This design was run with modified .lib files in place of the original ASAP7 PDK's. Gate delays, capacitances and power were changed (see the excerpt below), so these are not the results of the original ASAP7. The PDK's .lef, .gds and wire RC files are unchanged.

==> config.mk <==
export PLATFORM = asap7
export DESIGN_NAME = x_cal_sweep
export DESIGN_NICKNAME = d
export VERILOG_FILES = /design/src/rtl/x_cal_pkg.sv /design/src/rtl/x_edge_enc.sv /design/src/rtl/x_cal_sweep.sv
export SDC_FILE = /design/constraint.sdc
export NUM_CORES = 1
export LEC_CHECK = 0
export BUFFER_PORTS_ARGS = -buffer_cell BUFx2_ASAP7_75t_R
export CELL_PAD_IN_SITES_DETAIL_PLACEMENT = 1
export CELL_PAD_IN_SITES_GLOBAL_PLACEMENT = 1
export CORE_MARGIN = 1
export CORE_UTILIZATION = 45
export CORNER = WC
export DETAILED_ROUTE_END_ITERATION = 6
export MAX_ROUTING_LAYER = M5
export PLACE_DENSITY_LB_ADDON = 0.25
export SKIP_LAST_GASP = 1
export SLEW_MARGIN = 20
export SYNTH_ARGS = -nofsm -noshare
export SYNTH_HDL_FRONTEND = slang
export SYNTH_HIERARCHICAL = 1
export SYNTH_MINIMUM_KEEP_SIZE = 0
export SYNTH_SLANG_ARGS = --single-unit
export WC_NLDM_LIB_FILES = /design/modified/asap7sc7p5t_AO_RVT_SS_nldm_211120.lib /design/modified/asap7sc7p5t_INVBUF_RVT_SS_nldm_220122.lib /design/modified/asap7sc7p5t_OA_RVT_SS_nldm_211120.lib /design/modified/asap7sc7p5t_SIMPLE_RVT_SS_nldm_211120.lib /design/modified/asap7sc7p5t_SEQ_RVT_SS_nldm_220123.lib
==> constraint.sdc <==
# times in ps, capacitances in fF
create_clock -name i_clk -period 6060 [get_ports i_clk]
set_input_delay 1212 -clock i_clk [delete_from_list [all_inputs] [get_ports i_clk]]
set_output_delay 1212 -clock i_clk [all_outputs]
set_load 1 [all_outputs]
==> src/rtl/x_cal_pkg.sv <==
// Shared types and width helpers for the VDL calibration sweep and its edge encoder.
package x_cal_pkg;

   typedef enum logic [1:0] {
      S_IDLE,
      S_SETTLE,
      S_CAPTURE,
      S_EMIT
   } cal_state_t;

   // Record layout MSB..LSB: setting, sum, then (optionally) max, min.
   localparam int REC_MINMAX_FIELDS = 2;

   function automatic int f_w_idx(input int n);
      return (n > 1) ? $clog2(n) : 1;
   endfunction

   function automatic int f_w_pos(input int taps);
      return $clog2(taps + 1);
   endfunction

   function automatic int f_w_sum(input int taps, input int caps);
      return f_w_pos(taps) + $clog2(caps);
   endfunction

   function automatic int f_max(input int a, input int b);
      return (a > b) ? a : b;
   endfunction

endpackage

==> src/rtl/x_edge_enc.sv <==
// Delay-line edge encoder: lowest tap index whose value differs from tap 0, or P_TAPS when flat.
module x_edge_enc
   import x_cal_pkg::*;
#(
   parameter int P_TAPS = 256,
   localparam int W_P = f_w_pos(P_TAPS)
) (
   input  logic [P_TAPS-1:0] data,
   output logic [W_P-1:0]    pos
);

   always_comb begin
      pos = W_P'(P_TAPS);
      for (int i = P_TAPS - 1; i >= 1; i--) begin
         if (data[i] != data[0]) pos = W_P'(i);
      end
   end

endmodule

==> src/rtl/x_cal_sweep.sv <==
// VDL calibration sweep: step one-hot ctrl, settle, capture/accumulate edges, stream one record per setting.
// Optional min/max edge tracking enabled by defining X_CAL_SWEEP_MINMAX_EN.
module x_cal_sweep
   import x_cal_pkg::*;
#(
   parameter int P_TAPS     = 256,
   parameter int P_SETTINGS = 256,
   parameter int P_CAPS     = 4,
   parameter int P_SETTLE   = 4,
   localparam int W_S   = f_w_idx(P_SETTINGS),
   localparam int W_P   = f_w_pos(P_TAPS),
   localparam int W_SUM = f_w_sum(P_TAPS, P_CAPS),
`ifdef X_CAL_SWEEP_MINMAX_EN
   localparam int W_REC = W_S + W_SUM + REC_MINMAX_FIELDS * W_P
`else
   localparam int W_REC = W_S + W_SUM
`endif
) (
   input  logic                  i_clk,
   input  logic                  i_nrst,
   input  logic                  i_start,
   input  logic                  i_abort,
   input  logic [P_TAPS-1:0]     i_data,
   output logic [P_SETTINGS-1:0] o_ctrl,
   output logic                  o_valid,
   input  logic                  i_ready,
   output logic [W_REC-1:0]      o_rec,
   output logic                  o_busy,
   output logic                  o_done
);

   localparam int W_CNT = f_w_idx(f_max(P_SETTLE, P_CAPS) + 1);

   cal_state_t          state, nxt_state;
   logic [W_CNT-1:0]    cnt;
   logic [W_S-1:0]      setting;
   logic [W_SUM-1:0]    acc;
   logic [P_TAPS-1:0]   data_p0;
   logic                vld_p0;
   logic [W_P-1:0]      edge_pos;
   logic                settle_end, cap_end, cap_take, last;

   assign settle_end = (state == S_SETTLE)  && (cnt == W_CNT'(P_SETTLE - 1));
   assign cap_end    = (state == S_CAPTURE) && (cnt == W_CNT'(P_CAPS));
   assign cap_take   = (state == S_CAPTURE) && (cnt < W_CNT'(P_CAPS));
   assign last       = (setting == W_S'(P_SETTINGS - 1));

   always_ff @(posedge i_clk or negedge i_nrst) begin
      if (!i_nrst) state <= S_IDLE;
      else         state <= nxt_state;
   end

   always_comb begin
      nxt_state = state;
      unique case (state)
         S_IDLE:    if (i_start)    nxt_state = S_SETTLE;
         S_SETTLE:  if (settle_end) nxt_state = S_CAPTURE;
         S_CAPTURE: if (cap_end)    nxt_state = S_EMIT;
         S_EMIT:    if (i_ready)    nxt_state = last ? S_IDLE : S_SETTLE;
         default:                   nxt_state = S_IDLE;
      endcase
      if (i_abort) nxt_state = S_IDLE;
   end

   // Stage p0: registered snapshot; its encoded edge accumulates one cycle later (drain cycle covers the last).
   always_ff @(posedge i_clk) begin
      if (cap_take) data_p0 <= i_data;
   end

   x_edge_enc #(.P_TAPS(P_TAPS)) u_enc (
      .data (data_p0),
      .pos  (edge_pos)
   );

   always_ff @(posedge i_clk or negedge i_nrst) begin
      if (!i_nrst) begin
         cnt     <= '0;
         setting <= '0;
         acc     <= '0;
         vld_p0  <= 1'b0;
      end else if (i_abort) begin
         cnt     <= '0;
         setting <= '0;
         vld_p0  <= 1'b0;
      end else begin
         vld_p0 <= cap_take;
         if (vld_p0) acc <= acc + W_SUM'(edge_pos);
         unique case (state)
            S_IDLE: begin
               if (i_start) begin
                  setting <= '0;
                  cnt     <= '0;
               end
            end
            S_SETTLE: begin
               if (settle_end) begin
                  cnt <= '0;
                  acc <= '0;
               end else begin
                  cnt <= cnt + 1'b1;
               end
            end
            S_CAPTURE: cnt <= cap_end ? '0 : cnt + 1'b1;
            S_EMIT: begin
               if (i_ready) begin
                  setting <= last ? '0 : setting + 1'b1;
                  cnt     <= '0;
               end
            end
            default: cnt <= '0;
         endcase
      end
   end

`ifdef X_CAL_SWEEP_MINMAX_EN
   logic [W_P-1:0] min_p1, max_p1;

   always_ff @(posedge i_clk or negedge i_nrst) begin
      if (!i_nrst) begin
         min_p1 <= W_P'(P_TAPS);
         max_p1 <= '0;
      end else if (!i_abort) begin
         if (settle_end) begin
            min_p1 <= W_P'(P_TAPS);
            max_p1 <= '0;
         end else if (vld_p0) begin
            if (edge_pos < min_p1) min_p1 <= edge_pos;
            if (edge_pos > max_p1) max_p1 <= edge_pos;
         end
      end
   end
`endif

   always_comb begin
      o_busy  = (state != S_IDLE);
      o_valid = (state == S_EMIT);
      o_done  = (state == S_EMIT) && i_ready && last && !i_abort;
      o_ctrl  = P_SETTINGS'(1) << setting;
`ifdef X_CAL_SWEEP_MINMAX_EN
      o_rec   = {setting, acc, max_p1, min_p1};
`else
      o_rec   = {setting, acc};
`endif
   end

endmodule

==> asap7_excerpts/config.mk <==
# From asap7/config.mk (excerpt)
# The design's config.mk overrides what is set with ?=.
export DONT_USE_CELLS          = *x1p*_ASAP7* *xp*_ASAP7*
export DONT_USE_CELLS          += SDF* ICG*
export MIN_ROUTING_LAYER       ?= M2
export MIN_CLK_ROUTING_LAYER   ?= M4
export MAX_ROUTING_LAYER       ?= M7
==> asap7_excerpts/tech.lef <==
# From asap7/lef/asap7_tech_1x_201209.lef (excerpt)
LAYER M2
  TYPE ROUTING ;
  DIRECTION HORIZONTAL ;
  WIDTH 0.018 ;
  PITCH 0.045 0.036 ;
END M2
LAYER M3
  TYPE ROUTING ;
  DIRECTION VERTICAL ;
  PITCH 0.036 ;
  WIDTH 0.018 ;
END M3
LAYER M4
  TYPE ROUTING ;
  DIRECTION HORIZONTAL ;
  PITCH 0.048 ;
  WIDTH 0.024 ;
END M4
LAYER M5
  TYPE ROUTING ;
  DIRECTION VERTICAL ;
  PITCH 0.048 ;
  WIDTH 0.024 ;
END M5
LAYER M6
  TYPE ROUTING ;
  DIRECTION HORIZONTAL ;
  PITCH 0.064 ;
  WIDTH 0.032 ;
END M6
LAYER M7
  TYPE ROUTING ;
  DIRECTION VERTICAL ;
  PITCH 0.064 ;
  WIDTH 0.032 ;
  TYPE ROUTING ;
  DIRECTION VERTICAL ;
END M7
# From asap7/lef/asap7sc7p5t_28_R_1x_220121a.lef (excerpt)
SITE asap7sc7p5t
  CLASS CORE ;
  SIZE 0.054 BY 0.270 ;
END asap7sc7p5t
==> asap7_excerpts/setRC.tcl <==
# From asap7/setRC.tcl (excerpt)
# Resistance in kohm and capacitance in fF, per um of wire. Final timing uses extracted values instead.
set_layer_rc -layer M2 -resistance 4.62311E-02 -capacitance 1.84542E-01
set_layer_rc -layer M3 -resistance 3.63251E-02 -capacitance 1.53955E-01
set_layer_rc -layer M4 -resistance 2.03083E-02 -capacitance 1.89434E-01
set_layer_rc -layer M5 -resistance 1.93005E-02 -capacitance 1.71593E-01
set_layer_rc -layer M6 -resistance 1.18619E-02 -capacitance 1.76146E-01
set_layer_rc -layer M7 -resistance 1.25311E-02 -capacitance 1.47030E-01
set_wire_rc -signal -resistance 3.23151E-02 -capacitance 1.73323E-01
set_wire_rc -clock -resistance 5.13971E-02 -capacitance 1.44549E-01
==> asap7_excerpts/modified/cells.lib <==
/* Modified .lib (not the original ASAP7 values) */
/* An excerpt, not the whole library; the values are the modified ones that the flow read. It holds,
   for a selection of cell families, the type with the most total area after synthesis of the first
   run. It also covers part of the worst setup path after layout of the first run. Some of that
   path's arcs have their delay table, with only the index points near the path's slews and loads.
   Where several tables fit an arc's edges, the slowest sets its delay; tables that set no delay on
   this path are left out. The other tables are samples, cut to their first index points. Units and
   nominal conditions, the same in each file, are given once. Other cells, attributes and tables are
   omitted. */
/* /design/modified/asap7sc7p5t_AO_RVT_SS_nldm_211120.lib (modified) */
library (asap7sc7p5t_AO_RVT_SS_nldm_211120) {
  delay_model : table_lookup;
  capacitive_load_unit (1,ff);
  leakage_power_unit : "1pW";
  time_unit : "1ps";
  voltage_unit : "1V";
  input_threshold_pct_fall : 50;
  input_threshold_pct_rise : 50;
  nom_voltage : 0.63;
  output_threshold_pct_fall : 50;
  output_threshold_pct_rise : 50;
  slew_lower_threshold_pct_fall : 10;
  slew_lower_threshold_pct_rise : 10;
  slew_upper_threshold_pct_fall : 90;
  slew_upper_threshold_pct_rise : 90;
  lu_table_template (delay_template_7x7_x1) {
    variable_1 : input_net_transition;
    variable_2 : total_output_net_capacitance;
  }
  power_lut_template (power_template_7x7_x1) {
    variable_1 : input_transition_time;
    variable_2 : total_output_net_capacitance;
  }
  cell (AO21x1_ASAP7_75t_R) {
    area : 0.08748;
    leakage_power () {
      value : 2154.02;
    }
    pin (Y) {
      direction : output;
      function : "(A1 * A2) + (B)";
      internal_power () {
        related_pin : "B";
        when : "(!A1 * !A2)";
        rise_power (power_template_7x7_x1) {
          index_1 ("5, 10");
          index_2 ("0.72, 1.44");
          values ( \
            "0.0825674, 0.085276", \
            "0.0801757, 0.0829891" \
          );
        }
      }
    }
    pin (A1) {
      direction : input;
      capacitance : 0.715163;
    }
    pin (A2) {
      direction : input;
      capacitance : 0.73427;
    }
    pin (B) {
      direction : input;
      capacitance : 0.735506;
    }
  }
  cell (AO22x1_ASAP7_75t_R) {
    area : 0.13122;
    pin (Y) {
      direction : output;
      function : "(A1 * A2) + (B1 * B2)";
      timing () {
        related_pin : "A2";
        timing_sense : positive_unate;
        timing_type : combinational;
        when : "(A1 * !B1 * B2)";
        cell_fall (delay_template_7x7_x1) {
          index_1 ("20, 40, 80");
          index_2 ("0.72, 1.44, 2.88");
          values ( \
            "52.3959, 58.8604, 69.6335", \
            "58.5294, 64.9516, 75.7345", \
            "68.6936, 75.4651, 86.5814" \
          );
        }
      }
    }
    pin (A1) {
      direction : input;
      capacitance : 0.482907;
    }
    pin (A2) {
      direction : input;
      capacitance : 0.529144;
    }
    pin (B1) {
      direction : input;
      capacitance : 0.514036;
    }
    pin (B2) {
      direction : input;
      capacitance : 0.54958;
    }
  }
  cell (AO32x1_ASAP7_75t_R) {
    area : 0.11664;
    pin (Y) {
      direction : output;
      function : "(A1 * A2 * A3) + (B1 * B2)";
      timing () {
        related_pin : "A3";
        timing_sense : positive_unate;
        timing_type : combinational;
        when : "(A1 * A2 * B1 * !B2)";
        cell_fall (delay_template_7x7_x1) {
          index_1 ("20, 40");
          index_2 ("0.72, 1.44");
          values ( \
            "62.0539, 68.8269", \
            "68.4851, 75.2662" \
          );
        }
      }
    }
    pin (A1) {
      direction : input;
      capacitance : 0.649099;
    }
    pin (A2) {
      direction : input;
      capacitance : 0.532167;
    }
    pin (A3) {
      direction : input;
      capacitance : 0.599304;
    }
    pin (B1) {
      direction : input;
      capacitance : 0.577395;
    }
    pin (B2) {
      direction : input;
      capacitance : 0.518601;
    }
  }
  cell (AOI21x1_ASAP7_75t_R) {
    area : 0.11664;
    pin (Y) {
      direction : output;
      function : "(!A1 * !B) + (!A2 * !B)";
      timing () {
        related_pin : "A2";
        timing_sense : negative_unate;
        timing_type : combinational;
        cell_rise (delay_template_7x7_x1) {
          index_1 ("20, 40");
          index_2 ("2.88, 5.76");
          values ( \
            "41.8319, 65.2173", \
            "48.2798, 71.6758" \
          );
        }
      }
    }
    pin (A1) {
      direction : input;
      capacitance : 1.43094;
    }
    pin (A2) {
      direction : input;
      capacitance : 1.23064;
    }
    pin (B) {
      direction : input;
      capacitance : 1.48223;
    }
  }
}
/* /design/modified/asap7sc7p5t_INVBUF_RVT_SS_nldm_220122.lib (modified) */
library (asap7sc7p5t_INVBUF_RVT_SS_nldm_211120) {
  lu_table_template (delay_template_7x7_x1) {
    variable_1 : input_net_transition;
    variable_2 : total_output_net_capacitance;
  }
  cell (BUFx2_ASAP7_75t_R) {
    area : 0.0729;
    leakage_power () {
      value : 1980.2;
    }
    pin (Y) {
      direction : output;
      function : "A";
      timing () {
        related_pin : "A";
        timing_sense : positive_unate;
        timing_type : combinational;
        cell_rise (delay_template_7x7_x1) {
          index_1 ("5, 10, 20");
          index_2 ("1.44, 2.88");
          values ( \
            "37.3429, 45.4483", \
            "40.2454, 48.3872", \
            "45.7424, 53.8107" \
          );
        }
      }
    }
    pin (A) {
      direction : input;
      capacitance : 0.521695;
    }
  }
  cell (INVx1_ASAP7_75t_R) {
    area : 0.04374;
    leakage_power () {
      value : 1287.03;
    }
    pin (Y) {
      direction : output;
      function : "!A";
      timing () {
        related_pin : "A";
        timing_sense : negative_unate;
        timing_type : combinational;
        cell_rise (delay_template_7x7_x1) {
          index_1 ("80, 160");
          index_2 ("0.72, 1.44");
          values ( \
            "24.0569, 32.4014", \
            "31.5092, 43.0749" \
          );
        }
      }
    }
    pin (A) {
      direction : input;
      capacitance : 0.735033;
    }
  }
}
/* /design/modified/asap7sc7p5t_OA_RVT_SS_nldm_211120.lib (modified) */
library (asap7sc7p5t_OA_RVT_SS_nldm_211120) {
  lu_table_template (delay_template_7x7_x1) {
    variable_1 : input_net_transition;
    variable_2 : total_output_net_capacitance;
  }
  cell (OA21x2_ASAP7_75t_R) {
    area : 0.10206;
    leakage_power () {
      value : 4816.66;
    }
    pin (Y) {
      direction : output;
      function : "(A1 * B) + (A2 * B)";
      timing () {
        related_pin : "A1";
        timing_sense : positive_unate;
        timing_type : combinational;
        cell_rise (delay_template_7x7_x1) {
          index_1 ("5, 10");
          index_2 ("1.44, 2.88");
          values ( \
            "45.5979, 54.3592", \
            "47.9099, 56.6833" \
          );
        }
      }
    }
    pin (A1) {
      direction : input;
      capacitance : 0.610476;
    }
    pin (A2) {
      direction : input;
      capacitance : 0.64608;
    }
    pin (B) {
      direction : input;
      capacitance : 0.632614;
    }
  }
}
/* /design/modified/asap7sc7p5t_SIMPLE_RVT_SS_nldm_211120.lib (modified) */
library (asap7sc7p5t_SIMPLE_RVT_SS_nldm_211120) {
  lu_table_template (delay_template_7x7_x1) {
    variable_1 : input_net_transition;
    variable_2 : total_output_net_capacitance;
  }
  power_lut_template (power_template_7x7_x1) {
    variable_1 : input_transition_time;
    variable_2 : total_output_net_capacitance;
  }
  cell (AND2x2_ASAP7_75t_R) {
    area : 0.08748;
    leakage_power () {
      value : 2303.63;
    }
    pin (Y) {
      direction : output;
      function : "(A * B)";
      timing () {
        related_pin : "A";
        timing_sense : positive_unate;
        timing_type : combinational;
        cell_rise (delay_template_7x7_x1) {
          index_1 ("5, 10, 20");
          index_2 ("1.44, 2.88, 5.76");
          values ( \
            "49.297, 59.1816, 76.5913", \
            "51.7812, 61.6609, 79.0828", \
            "56.3449, 66.1938, 83.6103" \
          );
        }
      }
      internal_power () {
        related_pin : "B";
        rise_power (power_template_7x7_x1) {
          index_1 ("5, 10, 20");
          index_2 ("1.44, 2.88");
          values ( \
            "0.156898, 0.163735", \
            "0.154979, 0.161363", \
            "0.150967, 0.156879" \
          );
        }
      }
    }
    pin (A) {
      direction : input;
      capacitance : 0.492246;
    }
    pin (B) {
      direction : input;
      capacitance : 0.539427;
    }
  }
  cell (FAx1_ASAP7_75t_R) {
    area : 0.20412;
    pin (CON) {
      direction : output;
      function : "(!A * !B) + (!A * !CI) + (!B * !CI)";
      timing () {
        related_pin : "B";
        timing_sense : negative_unate;
        timing_type : combinational;
        when : "(A * !CI)";
        cell_fall (delay_template_7x7_x1) {
          index_1 ("80, 160");
          index_2 ("1.44, 2.88");
          values ( \
            "63.8972, 80.9105", \
            "84.8689, 107.939" \
          );
        }
      }
    }
    pin (SN) {
      direction : output;
      function : "(A * B * !CI) + (A * !B * CI) + (!A * B * CI) + (!A * !B * !CI)";
    }
    pin (A) {
      direction : input;
      capacitance : 1.71505;
    }
    pin (B) {
      direction : input;
      capacitance : 1.87657;
    }
    pin (CI) {
      direction : input;
      capacitance : 1.42402;
    }
  }
  cell (MAJx2_ASAP7_75t_R) {
    area : 0.13122;
    leakage_power () {
      value : 5192.95;
    }
    pin (Y) {
      direction : output;
      function : "(A * B) + (A * C) + (B * C)";
    }
    pin (A) {
      direction : input;
      capacitance : 0.566998;
    }
    pin (B) {
      direction : input;
      capacitance : 1.06715;
    }
    pin (C) {
      direction : input;
      capacitance : 0.900273;
    }
  }
  cell (NAND2x1_ASAP7_75t_R) {
    area : 0.08748;
    leakage_power () {
      value : 2080.6;
    }
    pin (Y) {
      direction : output;
      function : "(!A) + (!B)";
      timing () {
        related_pin : "A";
        timing_sense : negative_unate;
        timing_type : combinational;
        cell_rise (delay_template_7x7_x1) {
          index_1 ("5, 10");
          index_2 ("0.72, 1.44");
          values ( \
            "19.1722, 25.2514", \
            "21.2781, 27.4095" \
          );
        }
      }
    }
    pin (A) {
      direction : input;
      capacitance : 1.27636;
    }
    pin (B) {
      direction : input;
      capacitance : 1.27573;
    }
  }
  cell (NOR2x1_ASAP7_75t_R) {
    area : 0.08748;
    leakage_power () {
      value : 2191.1;
    }
    pin (Y) {
      direction : output;
      function : "(!A * !B)";
      timing () {
        related_pin : "A";
        timing_sense : negative_unate;
        timing_type : combinational;
        cell_rise (delay_template_7x7_x1) {
          index_1 ("5, 10, 20");
          index_2 ("0.72, 1.44");
          values ( \
            "17.0125, 22.6857", \
            "19.0037, 24.7189", \
            "22.4507, 28.2086" \
          );
        }
      }
    }
    pin (A) {
      direction : input;
      capacitance : 1.03423;
    }
    pin (B) {
      direction : input;
      capacitance : 1.05122;
    }
  }
  cell (OR3x1_ASAP7_75t_R) {
    area : 0.08748;
    leakage_power () {
      value : 1874.71;
    }
    pin (Y) {
      direction : output;
      function : "(A) + (B) + (C)";
    }
    pin (A) {
      direction : input;
      capacitance : 0.61508;
    }
    pin (B) {
      direction : input;
      capacitance : 0.572211;
    }
    pin (C) {
      direction : input;
      capacitance : 0.572795;
    }
  }
  cell (OR5x1_ASAP7_75t_R) {
    area : 0.11664;
    pin (Y) {
      direction : output;
      function : "(A) + (B) + (C) + (D) + (E)";
      timing () {
        related_pin : "E";
        timing_sense : positive_unate;
        timing_type : combinational;
        cell_fall (delay_template_7x7_x1) {
          index_1 ("40, 80, 160");
          index_2 ("1.44, 2.88, 5.76");
          values ( \
            "97.2942, 110.293, 131.23", \
            "103.267, 116.212, 137.189", \
            "110.8, 124.21, 145.693" \
          );
        }
      }
    }
    pin (A) {
      direction : input;
      capacitance : 0.541025;
    }
    pin (B) {
      direction : input;
      capacitance : 0.486908;
    }
    pin (C) {
      direction : input;
      capacitance : 0.485177;
    }
    pin (D) {
      direction : input;
      capacitance : 0.486611;
    }
    pin (E) {
      direction : input;
      capacitance : 0.52827;
    }
  }
  cell (TIEHIx1_ASAP7_75t_R) {
    area : 0.04374;
    leakage_power () {
      value : 1.92977;
    }
    pin (H) {
      direction : output;
      function : "1";
    }
  }
  cell (XNOR2x2_ASAP7_75t_R) {
    area : 0.16038;
    leakage_power () {
      value : 2984.76;
    }
    pin (Y) {
      direction : output;
      function : "(A * B) + (!A * !B)";
      timing () {
        related_pin : "A";
        timing_sense : positive_unate;
        timing_type : combinational;
        when : "B";
        cell_rise (delay_template_7x7_x1) {
          index_1 ("5, 10");
          index_2 ("1.44, 2.88");
          values ( \
            "39.9601, 47.3348", \
            "41.6185, 48.9957" \
          );
        }
      }
    }
    pin (A) {
      direction : input;
      capacitance : 1.19089;
    }
    pin (B) {
      direction : input;
      capacitance : 1.1336;
    }
  }
}
/* /design/modified/asap7sc7p5t_SEQ_RVT_SS_nldm_220123.lib (modified) */
library (asap7sc7p5t_SEQ_RVT_SS_nldm_220123) {
  lu_table_template (delay_template_7x7) {
    variable_1 : input_net_transition;
    variable_2 : total_output_net_capacitance;
  }
  power_lut_template (passive_power_template_7x1) {
    variable_1 : input_transition_time;
  }
  cell (DFFHQNx1_ASAP7_75t_R) {
    area : 0.2916;
    leakage_power () {
      value : 4313.09;
    }
    pin (QN) {
      direction : output;
      function : "IQN";
      timing () {
        related_pin : "CLK";
        timing_sense : non_unate;
        timing_type : rising_edge;
        cell_fall (delay_template_7x7) {
          index_1 ("20, 40, 80");
          index_2 ("1.44, 2.88, 5.76");
          values ( \
            "130.633, 151.301, 181.405", \
            "141.42, 162.094, 192.202", \
            "158.216, 178.881, 208.987" \
          );
        }
      }
    }
    pin (CLK) {
      direction : input;
      capacitance : 0.460037;
      internal_power () {
        when : "(!D * !QN)";
        fall_power (passive_power_template_7x1) {
          index_1 ("5, 10");
          values ( \
            "0.473867, 0.471659" \
          );
        }
      }
    }
    pin (D) {
      direction : input;
      capacitance : 0.540468;
    }
    ff (IQN,IQNN) {
      clocked_on : "CLK";
      next_state : "!D";
    }
  }
}
Results with the modified .lib:
### Word-level counts from Yosys, hierarchy flattened

Index checks and enable logic that the tools add are counted.

| operators by class | value |
|---|---|
| add/sub/neg operators | 3 |
| order comparisons | 1 |
| eq/ne operators | 265 |
| shift-type cells | 1 |
| multiplexer cells | 277 |
| reductions and logical operators | 13 |

Operators by type and width:

| operator | count |
|---|---|
| 2-to-1 mux 9 bit | 255 |
| << shifter 1 x 8 -> 256 bit (first input constant) | 1 |
| inequality test 1 bit | 255 |
| 2-to-1 mux 11 bit | 3 |
| 2-to-1 mux 8 bit | 4 |
| case mux 8 bit (2 select lines) | 1 |
| 2-to-1 mux 3 bit | 5 |
| case mux 3 bit (4 select lines) | 1 |
| adder 11 x 9 -> 11 bit | 1 |
| 2-to-1 mux 2 bit | 5 |
| inequality test 3 bit (second input constant) | 3 |
| adder 8 x 1 -> 8 bit (second input constant) | 1 |
| == test 8 bit (second input constant) | 1 |
| case mux 2 bit (4 select lines) | 1 |
| logical AND 1 bit | 6 |
| == test 2 bit (second input constant) | 2 |
| AND reduction 4 bit | 1 |
| adder 3 x 1 -> 3 bit (second input constant) | 1 |
| == test 3 x 2 -> 1 bit (second input constant) | 1 |
| == test 3 bit (second input constant) | 1 |
| less-than comparator 3 bit (second input constant) | 1 |
| inequality test 3 x 2 -> 1 bit (second input constant) | 1 |
| AND reduction 3 bit | 1 |
| nonzero test 3 bit | 1 |
| other kinds (6) | 7 |

| storage, ports and cells | value |
|---|---|
| flip-flop bits (word level) | 281 |
| input port bits | 261 |
| output and inout bits | 278 |
| logic and storage cells | 566 |

### Depth between registers and ports, before layout

Gate-level depths: netlist of the first run.

| depth | value |
|---|---|
| word-level depth | 260 |
| gate-level depth with buffers | 77 |
| depth with buffers taken out | 73 |

### Cells and area by module

The synthesis of the first run kept the hierarchy.

By module, submodules not included:

| module | instances | cells an instance | area each (um^2) | seq. area each (um^2) |
|---|---|---|---|---|
| x_cal_sweep | 1 | 1,682 | 197.617 | 84.127 |
| x_edge_enc | 1 | 1,410 | 121.933 | 0.000 |

### Least setup slack after synthesis of the first run

No wires, ideal clock.

| path | value |
|---|---|
| kind | flip-flop to flip-flop |
| from | register data_p0[0] |
| to | register acc[4] |
| library setup time | 55.2 ps |
| arrival time | 4,011.0 ps |
| data required time | 6,004.8 ps |
| path slack | 1,993.8 ps |
| cell stages (with the launch flop) | 48 |
| buffers on the path | 33 |
| clock period less this slack | 4,066.2 ps |
| cells stage by stage | DFFHQNx1 > INVx1 > BUFx6f > BUFx2 > BUFx2 > BUFx2 > BUFx2 > BUFx2 > BUFx2 > BUFx2 > BUFx2 > BUFx2 > BUFx2 > BUFx2 > BUFx2 > BUFx2 > BUFx2 > BUFx2 > [... 12 more ...] > BUFx2 > BUFx2 > BUFx2 > BUFx2 > BUFx2 > AND4x1 > OAI21x1 > AO21x1 > OA21x2 > OA21x2 > AND2x2 > FAx1 > INVx1 > MAJx2 > MAJx2 > XNOR2x2 > AND4x1 > OR3x1 |

| between the ends | value |
|---|---|
| word-level cells in the longest chain between the ends | 260 |
| elaborated cells on any way between the ends | 514 |
| those cells by class | 1 x add/sub; 255 x eq/ne; 258 x mux |

RTL lines:

| item | line | text |
|---|---|---|
| start, declared | x_cal_sweep.sv:38 | `logic [P_TAPS-1:0] data_p0;` |
| start signal, assigned | x_cal_sweep.sv:67 | `if (cap_take) data_p0 <= i_data;` |
| inequality test 1 bit | x_edge_enc.sv:15 | `if (data[i] != data[0]) pos = W_P'(i);` |
| 2-to-1 mux 9 bit (254 in series) | x_edge_enc.sv:15 |  |
| 2-to-1 mux 9 bit (*) | x_edge_enc.sv:15 |  |
| named net edge_pos[0] | x_cal_sweep.sv:40 | `logic [W_P-1:0] edge_pos;` |
| adder 11 x 9 -> 11 bit (*) | x_cal_sweep.sv:87 | `if (vld_p0) acc <= acc + W_SUM'(edge_pos);` |
| 2-to-1 mux 11 bit (*) | x_cal_sweep.sv:87 |  |
| 2-to-1 mux 11 bit | x_cal_sweep.sv:96 | `if (settle_end) begin` |
| 2-to-1 mux 11 bit (*) | x_cal_sweep.sv:88 | `unique case (state)` |
| end signal, assigned | x_cal_sweep.sv:87 |  |
| end, declared | x_cal_sweep.sv:37 | `logic [W_SUM-1:0] acc;` |

The timed path passes the listed nets; every way through them passes the cells marked *.
A chain may end at the register's enable or synchronous reset.

### Final worst setup path of the first run

| path | value |
|---|---|
| from | register data_p0[0] |
| to | register acc[10] |

Same word-level chain as after synthesis.

### Cells and area after synthesis of the first run, for the excerpt's cell types

Instances and area:

| library cell | count | area of all instances (um^2) |
|---|---|---|
| DFFHQNx1 | 256 | 74.650 |
| AO21x1 | 466 | 40.766 |
| AND2x2 | 452 | 39.541 |
| INVx1 | 588 | 25.719 |
| OR3x1 | 132 | 11.547 |
| BUFx2 | 150 | 10.935 |
| AO22x1 | 83 | 10.891 |
| OA21x2 | 83 | 8.471 |
| NOR2x1 | 89 | 7.786 |
| NAND2x1 | 71 | 6.211 |
| XNOR2x2 | 38 | 6.094 |
| AO32x1 | 32 | 3.732 |
| OR5x1 | 29 | 3.383 |
| AOI21x1 | 14 | 1.633 |
| MAJx2 | 4 | 0.525 |
| FAx1 | 1 | 0.204 |
| TIEHIx1 | 1 | 0.044 |
| types not in the excerpt (29) | 603 | 67.418 |
| total | 3,092 | 319.550 |

### Cell delays on the worst setup path of the routed design of the first run

Extracted parasitics: loads include the wires, and delays are computed at the effective capacitance, not at the whole load.

| start of the path | value |
|---|---|
| kind | flip-flop to flip-flop |
| clock arrival at the launching flip-flop | 208.3 ps |

Arcs:

| library cell | timing arc | edge in and out | wire delay to the input (ps) | slew at the input (ps) | fanout | load capacitance (fF) | arc delay (ps) |
|---|---|---|---|---|---|---|---|
| DFFHQNx1 | CLK->QN | rise->fall | 0.0 | 36.0 | 1 | 2.16 | 149.5 |
| INVx3 | A->Y | fall->rise | 0.2 | 76.5 | 36 | 28.84 | 79.2 |
| INVx3 | A->Y | rise->fall | 9.7 | 143.7 | 39 | 35.71 | 84.8 |
| OR4x1 | A->Y | fall->fall | 7.8 | 155.8 | 1 | 0.86 | 95.0 |
| AO32x1 | A3->Y | fall->fall | 0.1 | 30.7 | 1 | 0.83 | 66.5 |
| AO22x1 | A1->Y | fall->fall | 0.1 | 25.0 | 1 | 0.93 | 57.0 |
| AO22x1 | A2->Y | fall->fall | 0.1 | 25.0 | 1 | 1.06 | 56.9 |
| AO22x1 | A2->Y | fall->fall | 0.1 | 26.7 | 1 | 0.95 | 56.5 |
| AO22x1 | A2->Y | fall->fall | 0.1 | 25.4 | 1 | 0.79 | 54.7 |
| AO22x1 | A2->Y | fall->fall | 0.1 | 23.2 | 1 | 0.95 | 55.4 |
| AO22x1 | A2->Y | fall->fall | 0.1 | 25.3 | 1 | 0.70 | 53.8 |
| AO22x1 | A2->Y | fall->fall | 0.1 | 22.0 | 1 | 0.65 | 52.3 |
| [... 49 more ...] | -- | -- | -- | -- | -- | -- | -- |
| AO22x1 | B1->Y | fall->fall | 0.0 | 19.8 | 1 | 0.87 | 54.4 |
| AO21x1 | A2->Y | fall->fall | 0.1 | 24.2 | 1 | 0.93 | 45.1 |
| AO21x1 | A2->Y | fall->fall | 0.1 | 22.4 | 1 | 1.06 | 45.5 |
| AO21x1 | A2->Y | fall->fall | 0.1 | 24.1 | 1 | 1.50 | 49.6 |
| AOI21x1 | A2->Y | fall->rise | 0.2 | 30.1 | 4 | 4.15 | 55.3 |
| FAx1 | B->CON | rise->fall | 0.3 | 95.3 | 2 | 1.97 | 74.6 |
| INVx1 | A->Y | fall->rise | 0.1 | 82.8 | 1 | 1.12 | 29.0 |
| MAJx2 | C->Y | rise->rise | 0.1 | 34.8 | 2 | 2.56 | 54.9 |
| AOI211x1 | A2->Y | rise->fall | 0.2 | 35.2 | 3 | 3.12 | 66.6 |
| OR5x1 | E->Y | fall->fall | 0.4 | 97.5 | 2 | 2.22 | 111.8 |
| AOI211x1 | A2->Y | fall->rise | 0.3 | 50.6 | 1 | 0.91 | 37.6 |
| AO21x1 | B->Y | rise->rise | 0.1 | 50.9 | 1 | 0.58 | 40.7 |

| at the end point | value |
|---|---|
| arrival time | 4,502.8 ps |
| data required time | 6,220.1 ps |
| path slack | 1,717.3 ps |

Results with the modified .lib:
==> flow_summary.json, run 1 <==
{
  "num_antenna_cells": 0,
  "io_pins": 539,
  "max-slew-margin-rel_pct": 24.02,
  "synth_compound_area_share_pct": 25.33,
  "root_buffer": "BUFx8",
  "cts_setup_buffers": 0,
  "hpwl_um": 7046,
  "required_ps": 6220,
  "use_m3_pct": 25.60,
  "std_cell_rows": 98,
  "place_area_um2": 358.0,
  "numCtsBuffers": 18,
  "wl_m2_um": 3445,
  "synth.cell_area_um2": 319.6,
  "critPathArrivalTime_ps": 4503,
  "synthXorXnorAreaFrac_pct": 2.409,
  "fp.coreArea_um2": 703.0,
  "nets": 3829,
  "post-route-util_pct": 52.65,
  "setup_tns_ps": 0,
  "p_seq_share_pct": 19.3,
  "synth_area_per_cell_um2": 0.1033,
  "grtUsageTotal_pct": 16.04,
  "ys_warn_count": 33,
  "dr.pass1.iters": 5,
  "yosys.area.top_type": "DFFHQNx1",
  "min_path_type": "reg2reg",
  "die_h_um": 28.65,
  "path_max_fanout": 39,
  "holdWs_ps": 148.6,
  "busiest_layer": "M2",
  "max_freq_mhz": 230.3,
  "crit_path_start_kind": "register",
  "grt_max_degree": 99,
  "drv_cap": 0,
  "via_per_inst": 7.282,
  "m3_length_um": 4243,
  "insertion_delay_ps": 210,
  "power_density_mw_per_mm2": 1025,
  "status": "finished, final reports clean",
  "synth_top_area_share_pct": 23.36,
  "synthToLayoutAreaGrowth_pct": 15.83,
  "drive_above_1_share_pct": 37.40,
  "final_hold_viol_count": 0,
  "route.detailed.drc": 0,
  "dr_wl_m4_um": 691,
  "worst_slack_ps": 1717,
  "stdcell_count": 3824,
  "pwr-share-clk_pct": 8.8,
  "dp.cells": 3768,
  "fillers": 5623,
  "syn_inst": 3092,
  "grt_use_m4_pct": 2.695,
  "async_flop_share_pct": 8.897,
  "crit_slowest_cell": "DFFHQNx1",
  "tightest_slew_ps": 243.2,
  "drtIter0Drc": 670,
  "period_share_pct": 71.66,
  "yosysSeqAreaShare_pct": 26.33,
  "grt_pass1_wl_um": 13580,
  "synth-main-ff-cell": "DFFHQNx1",
  "path_class": "reg2reg",
  "crit_path_end_kind": "register",
  "setup_viol": 0,
  "pwr-share-comb_pct": 71.9,
  "grt_pass1_vias": 26290,
  "switchingPower_mw": 0.1528,
  "clockBufferDepth": 3,
  "cts_tree": "built",
  "intPower_mw": 0.2195,
  "finalPower_mw": 0.3795,
  "gr-total-overflow": 0,
  "yosys.area_share.simple_pct": 33.15,
  "rsz0062_at_grt": "false",
  "place_ws_ps": 1740,
  "routedWlPerCell_um": 2.305,
  "final_antenna_net_count": 0,
  "swShare_pct": 40.26,
  "die_area_um2": 820.7,
  "gp_congestion": 0.6359,
  "start_util_pct": 45.46,
  "slowest_delay_ps": 150,
  "crit_top_cell": "AO22x1",
  "cts_resized": 0,
  "stdcell_area_um2": 370.1,
  "synthDistinctLibCells": 46,
  "leakage_nw": 7209,
  "ctsHtreeMaxLevel": 1,
  "vias": 27850,
  "synth_top_cells_by_area": "DFFHQNx1, AO21x1, AND2x2",
  "finalCriticalPeriod_ps": 4343,
  "grt_use_m2_pct": 28.18,
  "synth_comb_area_leader": "simple AND/OR/NAND/NOR gates",
  "numClockSinks": 281,
  "die_x_um": 28.65,
  "io_buffers": 538,
  "synthAdderAreaFrac_pct": 0.2281,
  "routed_wl_um": 8816,
  "maxSlewViolCount": 0,
  "holdBufCountCts": 0,
  "peakVddDrop_uv": 450.8,
  "fin_skew_ps": 19.80,
  "clkTransAtPathRegs_ps": 36,
  "synth-seq-cells": 281
}
-- placed cells by master (no fill, tap or decap), types with 18 or more instances in the layout --
cell and instances:
AO32x1 32, OR3x1 132, INVx1 586, DFFHQNx1 256, TIEHIx1 25, OR5x1 29, BUFx6f 18, AND4x1 54
XNOR2x2 38, AND2x2 452, NOR2x1 89, AO21x1 466, AND3x1 316, OA211x2 66, AO22x1 83, BUFx16f 21
OAI21x1 27, NAND2x1 71, BUFx2 570, DFFASRHQNx1 25, OA21x2 83
-- cell families after synthesis --
logic type / after synthesis
fa+ha+maj: 5
compound gates: 798
flops: 281
simple gates: 1184
other cells: 1
buf+inv: 775
xor+xnor: 48
-- registers in the layout, summed over array words and instances, names as in the netlist --
name     cells
vld_p0       1
setting      8
cnt          3
acc         11
data_p0    256
state        2
-- critical path, delay by kind of cell, from the launching register on --
kind	cells	cell delay, ps
compound gates	65	3591
simple gates	2	207
buf+inv	3	193
flops	1	149
fa+ha+maj	2	130
-- layer usage --
metal	share of wire (%)	vias to the layer above
M2	39	14880
M1	-	11160
M7	0	-
M6	0	0
M3	48	1410
M5	5.0	0
M4	7.8	389
-- cell usage after synthesis, drive strengths merged, types with 3 or more instances --
cell type / number
INV: 590
AO21: 467
AND2: 455
AND3: 318
DFFHQN: 256
BUF: 185
OR3: 132
NOR2: 91
AO22: 84
OA21: 83
NAND2: 72
OA211: 66
AND4: 55
XNOR2: 38
AO32: 32
OR5: 29
OAI21: 27
DFFASRHQN: 25
OR2: 15
OR4: 15
AOI21: 14
XOR2: 10
AO221: 7
AOI211: 7
MAJ: 4
AO211: 3
-- final cells by class --
class	count	area [um2]	area share, %
flip-flops and latches	281	84.13	22.73
well taps	246	7.173	1.938
clock buffers	24	6.488	1.753
tie cells	25	1.094	0.2954
clock inverters	7	0.4374	0.1182
multi-input cells	2035	195.3	52.77
inverters	590	25.89	6.996
repair buffers	616	49.60	13.40
-- final timing paths --
path                                               to  slack [ps]  cells past startpoint                  start
min in group asynchronous          acc[5]$_DFFE_PN0N_         994                      1                 i_nrst
worst min-delay path            data_p0[47]$_DFFE_PP_         149                      2  data_p0[47]$_DFFE_PP_
worst min register to register  data_p0[47]$_DFFE_PP_         149                      2  data_p0[47]$_DFFE_PP_
worst max register to register    acc[10]$_DFFE_PN0N_        1717                     72   data_p0[0]$_DFFE_PP_
worst max-delay path              acc[10]$_DFFE_PN0N_        1717                     72   data_p0[0]$_DFFE_PP_
max in group asynchronous          cnt[1]$_DFFE_PN0P_        4854                      2                 i_nrst
-- power by group through the flow --
| stage | logic [mW] | registers, mW | clock network, mW |
|---|---|---|---|
| finish | 0.273 | 0.0734 | 0.0332 |
| global route | 0.286 | 0.0739 | 0.0351 |
| CTS | 0.272 | 0.0735 | 0.0338 |
| detailed placement | 0.271 | 0.0756 | 0 |
| global placement | 0.267 | 0.0754 | 0 |
| floorplan | 0.242 | 0.0749 | 0 |
No activity file was read; power rests on OpenSTA's default activity.
==> run 2, diff against run 1 <==
Settings changed: CORE_UTILIZATION 45 to 38.
Clock period 6060 ps to 3810 ps, I/O delays scaled along.
Results with the modified .lib:
==> flow_summary.json, run 2 (synthesized netlist as in run 1, its figures left out) <==
{
  "clockBufferDepth": 3,
  "die_x_um": 31.00,
  "drive_above_1_share_pct": 38.73,
  "ctsHtreeMaxLevel": 1,
  "reg2regPathDepth": 72,
  "via_per_inst": 6.988,
  "required_ps": 3984,
  "peakVddDrop_uv": 574.1,
  "hold_path_depth": 2,
  "grt_pass1_wl_um": 13390,
  "fillers": 6247,
  "root_buffer": "BUFx8",
  "gp_congestion": 0.6330,
  "grt_pass1_vias": 25170,
  "max_freq_mhz": 241.5,
  "rrSetupSlack_ps": -331,
  "violations": "negative setup slack",
  "vias": 27420,
  "min_path_type": "reg2reg",
  "io_buffers": 538,
  "path_max_fanout": 12,
  "top_regs": "data_p0 (256), acc (11), setting (8)",
  "top_register": "data_p0",
  "rr_endpoint": "acc[10]$_DFFE_PN0N_",
  "most-common-layout-cells": "BUFx2, INVx1, AO21x1",
  "std_cell_rows": 107,
  "drv_cap": 0,
  "num_antenna_cells": 0,
  "slowest_delay_ps": 151,
  "crit_slowest_cell": "DFFHQNx1",
  "stdcell_count": 3924,
  "fin_skew_ps": 22.46,
  "io_pins": 539,
  "status": "finished, violations left",
  "largest_reg_flops": 256,
  "gr-total-overflow": 0,
  "leakage_nw": 7331,
  "holdBufCountCts": 0,
  "worst_slack_ps": -330.8,
  "synthToLayoutAreaGrowth_pct": 17.91,
  "numCtsBuffers": 20,
  "die_h_um": 31.00,
  "dr.pass1.iters": 4,
  "holdWs_ps": 149.8,
  "routed_wl_um": 8769,
  "fp.coreArea_um2": 836.2,
  "setup_viol": 10,
  "final_hold_viol_count": 0,
  "insertion_delay_ps": 222,
  "power_density_mw_per_mm2": 1626,
  "holdPathEnd": "data_p0[4]$_DFFE_PP_",
  "crit_top_cell": "AO22x1",
  "hp-start": "data_p0[4]$_DFFE_PP_",
  "nets": 3904,
  "dp.cells": 3867,
  "clkTransAtPathRegs_ps": 37,
  "tightest_slew_ps": 245.4,
  "drtIter0Drc": 643,
  "numClockSinks": 281,
  "routedWlPerCell_um": 2.235,
  "finalCriticalPeriod_ps": 4141,
  "start_util_pct": 38.21,
  "hpwl_um": 6961,
  "grtUsageTotal_pct": 13.73,
  "final_common_cell": "BUFx2",
  "cts_tree": "built",
  "grt_max_degree": 97,
  "maxSlewViolCount": 0,
  "crit_path_end_kind": "register",
  "r2r-start": "data_p0[0]$_DFFE_PP_",
  "rsz0062_at_grt": "true",
  "die_area_um2": 960.9,
  "period_share_pct": 108.7,
  "max-slew-margin-rel_pct": 23.31,
  "path_class": "reg2reg",
  "crit_path_start_kind": "register",
  "route.detailed.drc": 0,
  "critPathArrivalTime_ps": 4315,
  "final_antenna_net_count": 0
}
run 2: cell count changes in the layout (fill, tap and decap cells not counted), sizes merged:
cell	previous run	this run
CKINVDC	0	2
INV	597	599
BUF	640	714
run 2: repair_timing:
action | 4_1_cts | 5_1_grt
setup endpoints to repair | 10 | 10
resized for setup | 3 | 1
hold endpoints to repair | 0 | 0
setup buffers | 6 | 0
pin swaps | 0 | 1
gates cloned | 0 | 0
run 2: how the worst max path moves through the flow:
stage / endpoint / start / depth (start not counted) / slack (ps)
after floorplan: acc[10]$_DFFE_PN0N_ / data_p0[0]$_DFFE_PP_ / 73 / -143
after global placement: acc[10]$_DFFE_PN0N_ / data_p0[0]$_DFFE_PP_ / 72 / -321
after detailed placement: acc[5]$_DFFE_PN0N_ / data_p0[0]$_DFFE_PP_ / 71 / -332
after CTS: acc[10]$_DFFE_PN0N_ / data_p0[0]$_DFFE_PP_ / 72 / -336
after global routing: acc[10]$_DFFE_PN0N_ / data_p0[0]$_DFFE_PP_ / 72 / -447
final: acc[10]$_DFFE_PN0N_ / data_p0[0]$_DFFE_PP_ / 72 / -331
run 2: stage by stage:
stage	setup TNS (ps)	power [mW]	util [%]	setup slack, ps	cell area [um2]
finish	-2941	0.6128	45.06	-330.8	376.8
CTS	-3007	0.6159	44.67	-336.1	373.5
global placement	-2852	0.5514	43.51	-321.1	363.9
global route	-4096	0.6411	45.06	-446.8	376.8
detailed placement	-2951	0.5541	43.57	-331.6	364.3
floorplan	-937.7	0.5008	-	-143.1	320.7
run 2: critical path: cells and delay by family, from the launching register on:
kind | cells | cell delay, ps
AO/OA/AOI/OAI | 66 | 3590
flip-flops | 1 | 151
adder cells (fa/ha/maj) | 2 | 112
AND/OR/NAND/NOR | 2 | 164
buffers and inverters | 2 | 69
run 2: routing by layer:
| layer | wire [um] | share of wire, % | up-vias | global-route usage (%) |
|---|---|---|---|---|
| M1 | - | - | 11320 | - |
| M2 | 3675 | 42 | 14590 | 25.32 |
| M3 | 4130 | 47 | 1139 | 21.51 |
| M4 | 572 | 6.5 | 379 | 1.930 |
| M5 | 390 | 4.4 | 0 | 2.456 |
| M6 | 0 | 0 | 0 | - |
| M7 | 0 | 0 | - | - |
run 2: power by group:
group	leakage (nW)	total, mW	switching, mW	internal [mW]
Clock	197	0.0610	0.0290	0.0318
Sequential	976	0.116	0.00682	0.108
Combinational	6160	0.436	0.211	0.219
run 2: area by class of cell:
cell class / instances / area (um2) / share of cell area [%]
Multi-Input combinational cell: 2035 / 195.4 / 51.85
Sequential cell: 281 / 84.13 / 22.33
Timing Repair Buffer: 689 / 53.80 / 14.28
Inverter: 590 / 25.89 / 6.872
Tap cell: 268 / 7.815 / 2.074
Clock buffer: 25 / 7.203 / 1.912
Clock inverter: 11 / 1.487 / 0.3947
Tie cell: 25 / 1.094 / 0.2902
==> run 3, diff against run 2 <==
Settings changed: SYNTH_HIERARCHICAL 1 to unset, SYNTH_MINIMUM_KEEP_SIZE 0 to unset.
Results with the modified .lib:
==> flow_summary.json, run 3 <==
{
  "dp.cells": 3546,
  "final_antenna_net_count": 0,
  "dr_wl_m4_um": 696,
  "worst_slack_ps": -381.1,
  "synthDistinctLibCells": 46,
  "routedWlPerCell_um": 2.395,
  "async_flop_share_pct": 8.897,
  "max_freq_mhz": 238.6,
  "start_util_pct": 38.36,
  "stdcell_count": 3596,
  "rrSetupSlack_ps": -381,
  "grt_max_degree": 82,
  "grt_pass1_wl_um": 13210,
  "status": "finished, violations left",
  "yosysMostFrequentCell": "AO21x1",
  "period_share_pct": 110.0,
  "grt_pass1_vias": 24610,
  "leakage_nw": 6127,
  "slowest_delay_ps": 202,
  "io_buffers": 538,
  "crit_slowest_cell": "DFFHQNx3",
  "vias": 25740,
  "required_ps": 3975,
  "numCtsBuffers": 20,
  "synth_top_cells_by_area": "DFFHQNx1, AO21x1, AND2x2",
  "gp_congestion": 0.6257,
  "hpwl_um": 6952,
  "num_antenna_cells": 0,
  "via_per_inst": 7.159,
  "violations": "negative setup slack",
  "reg2regPathDepth": 71,
  "root_buffer": "BUFx8",
  "die_h_um": 30.27,
  "synth.cell_area_um2": 303.6,
  "synth-seq-cells": 281,
  "grtUsageTotal_pct": 14.21,
  "path_max_fanout": 5,
  "synth_area_per_cell_um2": 0.1093,
  "synth_commonest_cells": "AO21x1, AND2x2, AND3x1",
  "top_register": "data_p0",
  "holdBufCountCts": 0,
  "insertion_delay_ps": 220,
  "drtIter0Drc": 540,
  "die_x_um": 30.27,
  "route.detailed.drc": 0,
  "max-slew-margin-rel_pct": 22.22,
  "hold_path_depth": 1,
  "power_density_mw_per_mm2": 1623,
  "rsz0062_at_grt": "true",
  "crit_path_start_kind": "register",
  "nets": 3583,
  "synth_top_area_share_pct": 24.59,
  "gr-total-overflow": 0,
  "critPathArrivalTime_ps": 4356,
  "drive_above_1_share_pct": 39.31,
  "io_pins": 539,
  "crit_path_end_kind": "register",
  "fin_skew_ps": 24.09,
  "synth-main-ff-cell": "DFFHQNx1",
  "tightest_slew_ps": 248.9,
  "largest_reg_flops": 256,
  "setup_viol": 11,
  "final_hold_viol_count": 0,
  "path_class": "reg2reg",
  "place_area_um2": 349.9,
  "synthToLayoutAreaGrowth_pct": 18.82,
  "m3_length_um": 4085,
  "dr.pass1.iters": 4,
  "peakVddDrop_uv": 485.1,
  "die_area_um2": 916.0,
  "yosys.area.top_type": "DFFHQNx1",
  "routed_wl_um": 8613,
  "finalCriticalPeriod_ps": 4191,
  "maxSlewViolCount": 0,
  "top_regs": "data_p0 (256), acc (11), setting (8)",
  "most-common-layout-cells": "BUFx2, AO21x1, AND2x2",
  "drv_cap": 0,
  "wl_m2_um": 3541,
  "final_common_cell": "BUFx2",
  "place_ws_ps": -380.7,
  "ys_warn_count": 1,
  "crit_top_cell": "AO21x1",
  "numClockSinks": 281,
  "yosysSeqAreaShare_pct": 27.71,
  "clkTransAtPathRegs_ps": 37,
  "stdcell_area_um2": 360.7,
  "std_cell_rows": 104,
  "fp.coreArea_um2": 791.5,
  "cts_tree": "built",
  "ctsHtreeMaxLevel": 1,
  "clockBufferDepth": 3,
  "syn_inst": 2778,
  "min_path_type": "reg2reg"
}
==> run 3: worst paths after layout <==
kind,end,start
hold / removal,cnt[0]$_DFFE_PN0P_,cnt[0]$_DFFE_PN0P_
setup reg to reg,acc[8]$_DFFE_PN0N_,data_p0[0]$_DFFE_PP_
setup / recovery,acc[8]$_DFFE_PN0N_,data_p0[0]$_DFFE_PP_
max in group asynchronous,acc[10]$_DFFE_PN0N_,i_nrst
hold reg to reg,cnt[0]$_DFFE_PN0P_,cnt[0]$_DFFE_PN0P_
min in group asynchronous,setting[4]$_DFFE_PN0P_,i_nrst
==> run 3: layer usage <==
| layer | share of wire (%) | track usage, % |
|---|---|---|
| M7 | 0 | - |
| M6 | 0 | - |
| M5 | 3.4 | 2.231 |
| M4 | 8.1 | 3.087 |
| M3 | 47 | 22.30 |
| M2 | 41 | 25.38 |
==> run 3: area by class of cell <==
class                           instances  area, um2
Clock buffer                           27      7.188
Tie cell                               25      1.094
Clock inverter                          9      1.254
Fill cell                            5741      430.8
Sequential cell                       281      84.16
Multi-Input combinational cell       1993      191.0
Tap cell                              261      7.611
Inverter                              290      12.71
Timing Repair Buffer                  710      55.68
==> run 3: cell families (layout without fill, tap and decap cells) <==
group | Yosys count | in the layout | share of synthesized area [%]
compound gates | 760 | 760 | 25.50
xor+xnor | 51 | 51 | 2.694
fa+ha+maj | 8 | 8 | 0.3698
buf+inv | 503 | 1036 | 9.427
flops | 281 | 281 | 27.71
other cells | 1 | 25 | 0.01441
simple gates | 1174 | 1174 | 34.29
==> run 3: worst max-delay path: cells and delay by family (launching register included) <==
| family | cells | cell delay, ps |
|---|---|---|
| adders and majority gates | 7 | 393 |
| and+or+nand+nor | 7 | 440 |
| buffers and inverters | 1 | 85 |
| xor gates and xnor gates | 1 | 57 |
| AOI/OAI and AO/OA | 55 | 2958 |
| DFF | 1 | 202 |
==> run 3: power by group <==
part	switching [mW]	internal, mW	leakage (nW)	total (mW)
clock	0.0284	0.0310	188	0.0596
combinational	0.158	0.172	4820	0.335
sequential	0.0560	0.134	1110	0.191
total	0.243	0.336	6130	0.585
==> run 3: timing repair <==
action	4_1_cts	5_1_grt
gates resized for setup	5	4
setup buffers	2	2
gates cloned	0	0
setup endpoints to repair	11	11
pin swaps	0	4
==> run 3: stage by stage <==
stage	setup TNS, ps	power, mW	hold slack (ps)	util (%)
5_1_grt	-4269	0.6093	176.0	45.58
3_3_place_gp	-2615	0.5165	161.9	43.87
3_5_place_dp	-2900	0.5248	164.8	44.20
2_1_floorplan	-538.3	0.4788	154.1	-
4_1_cts	-2860	0.5844	166.3	45.30
6_report	-2906	0.5853	166.1	45.58
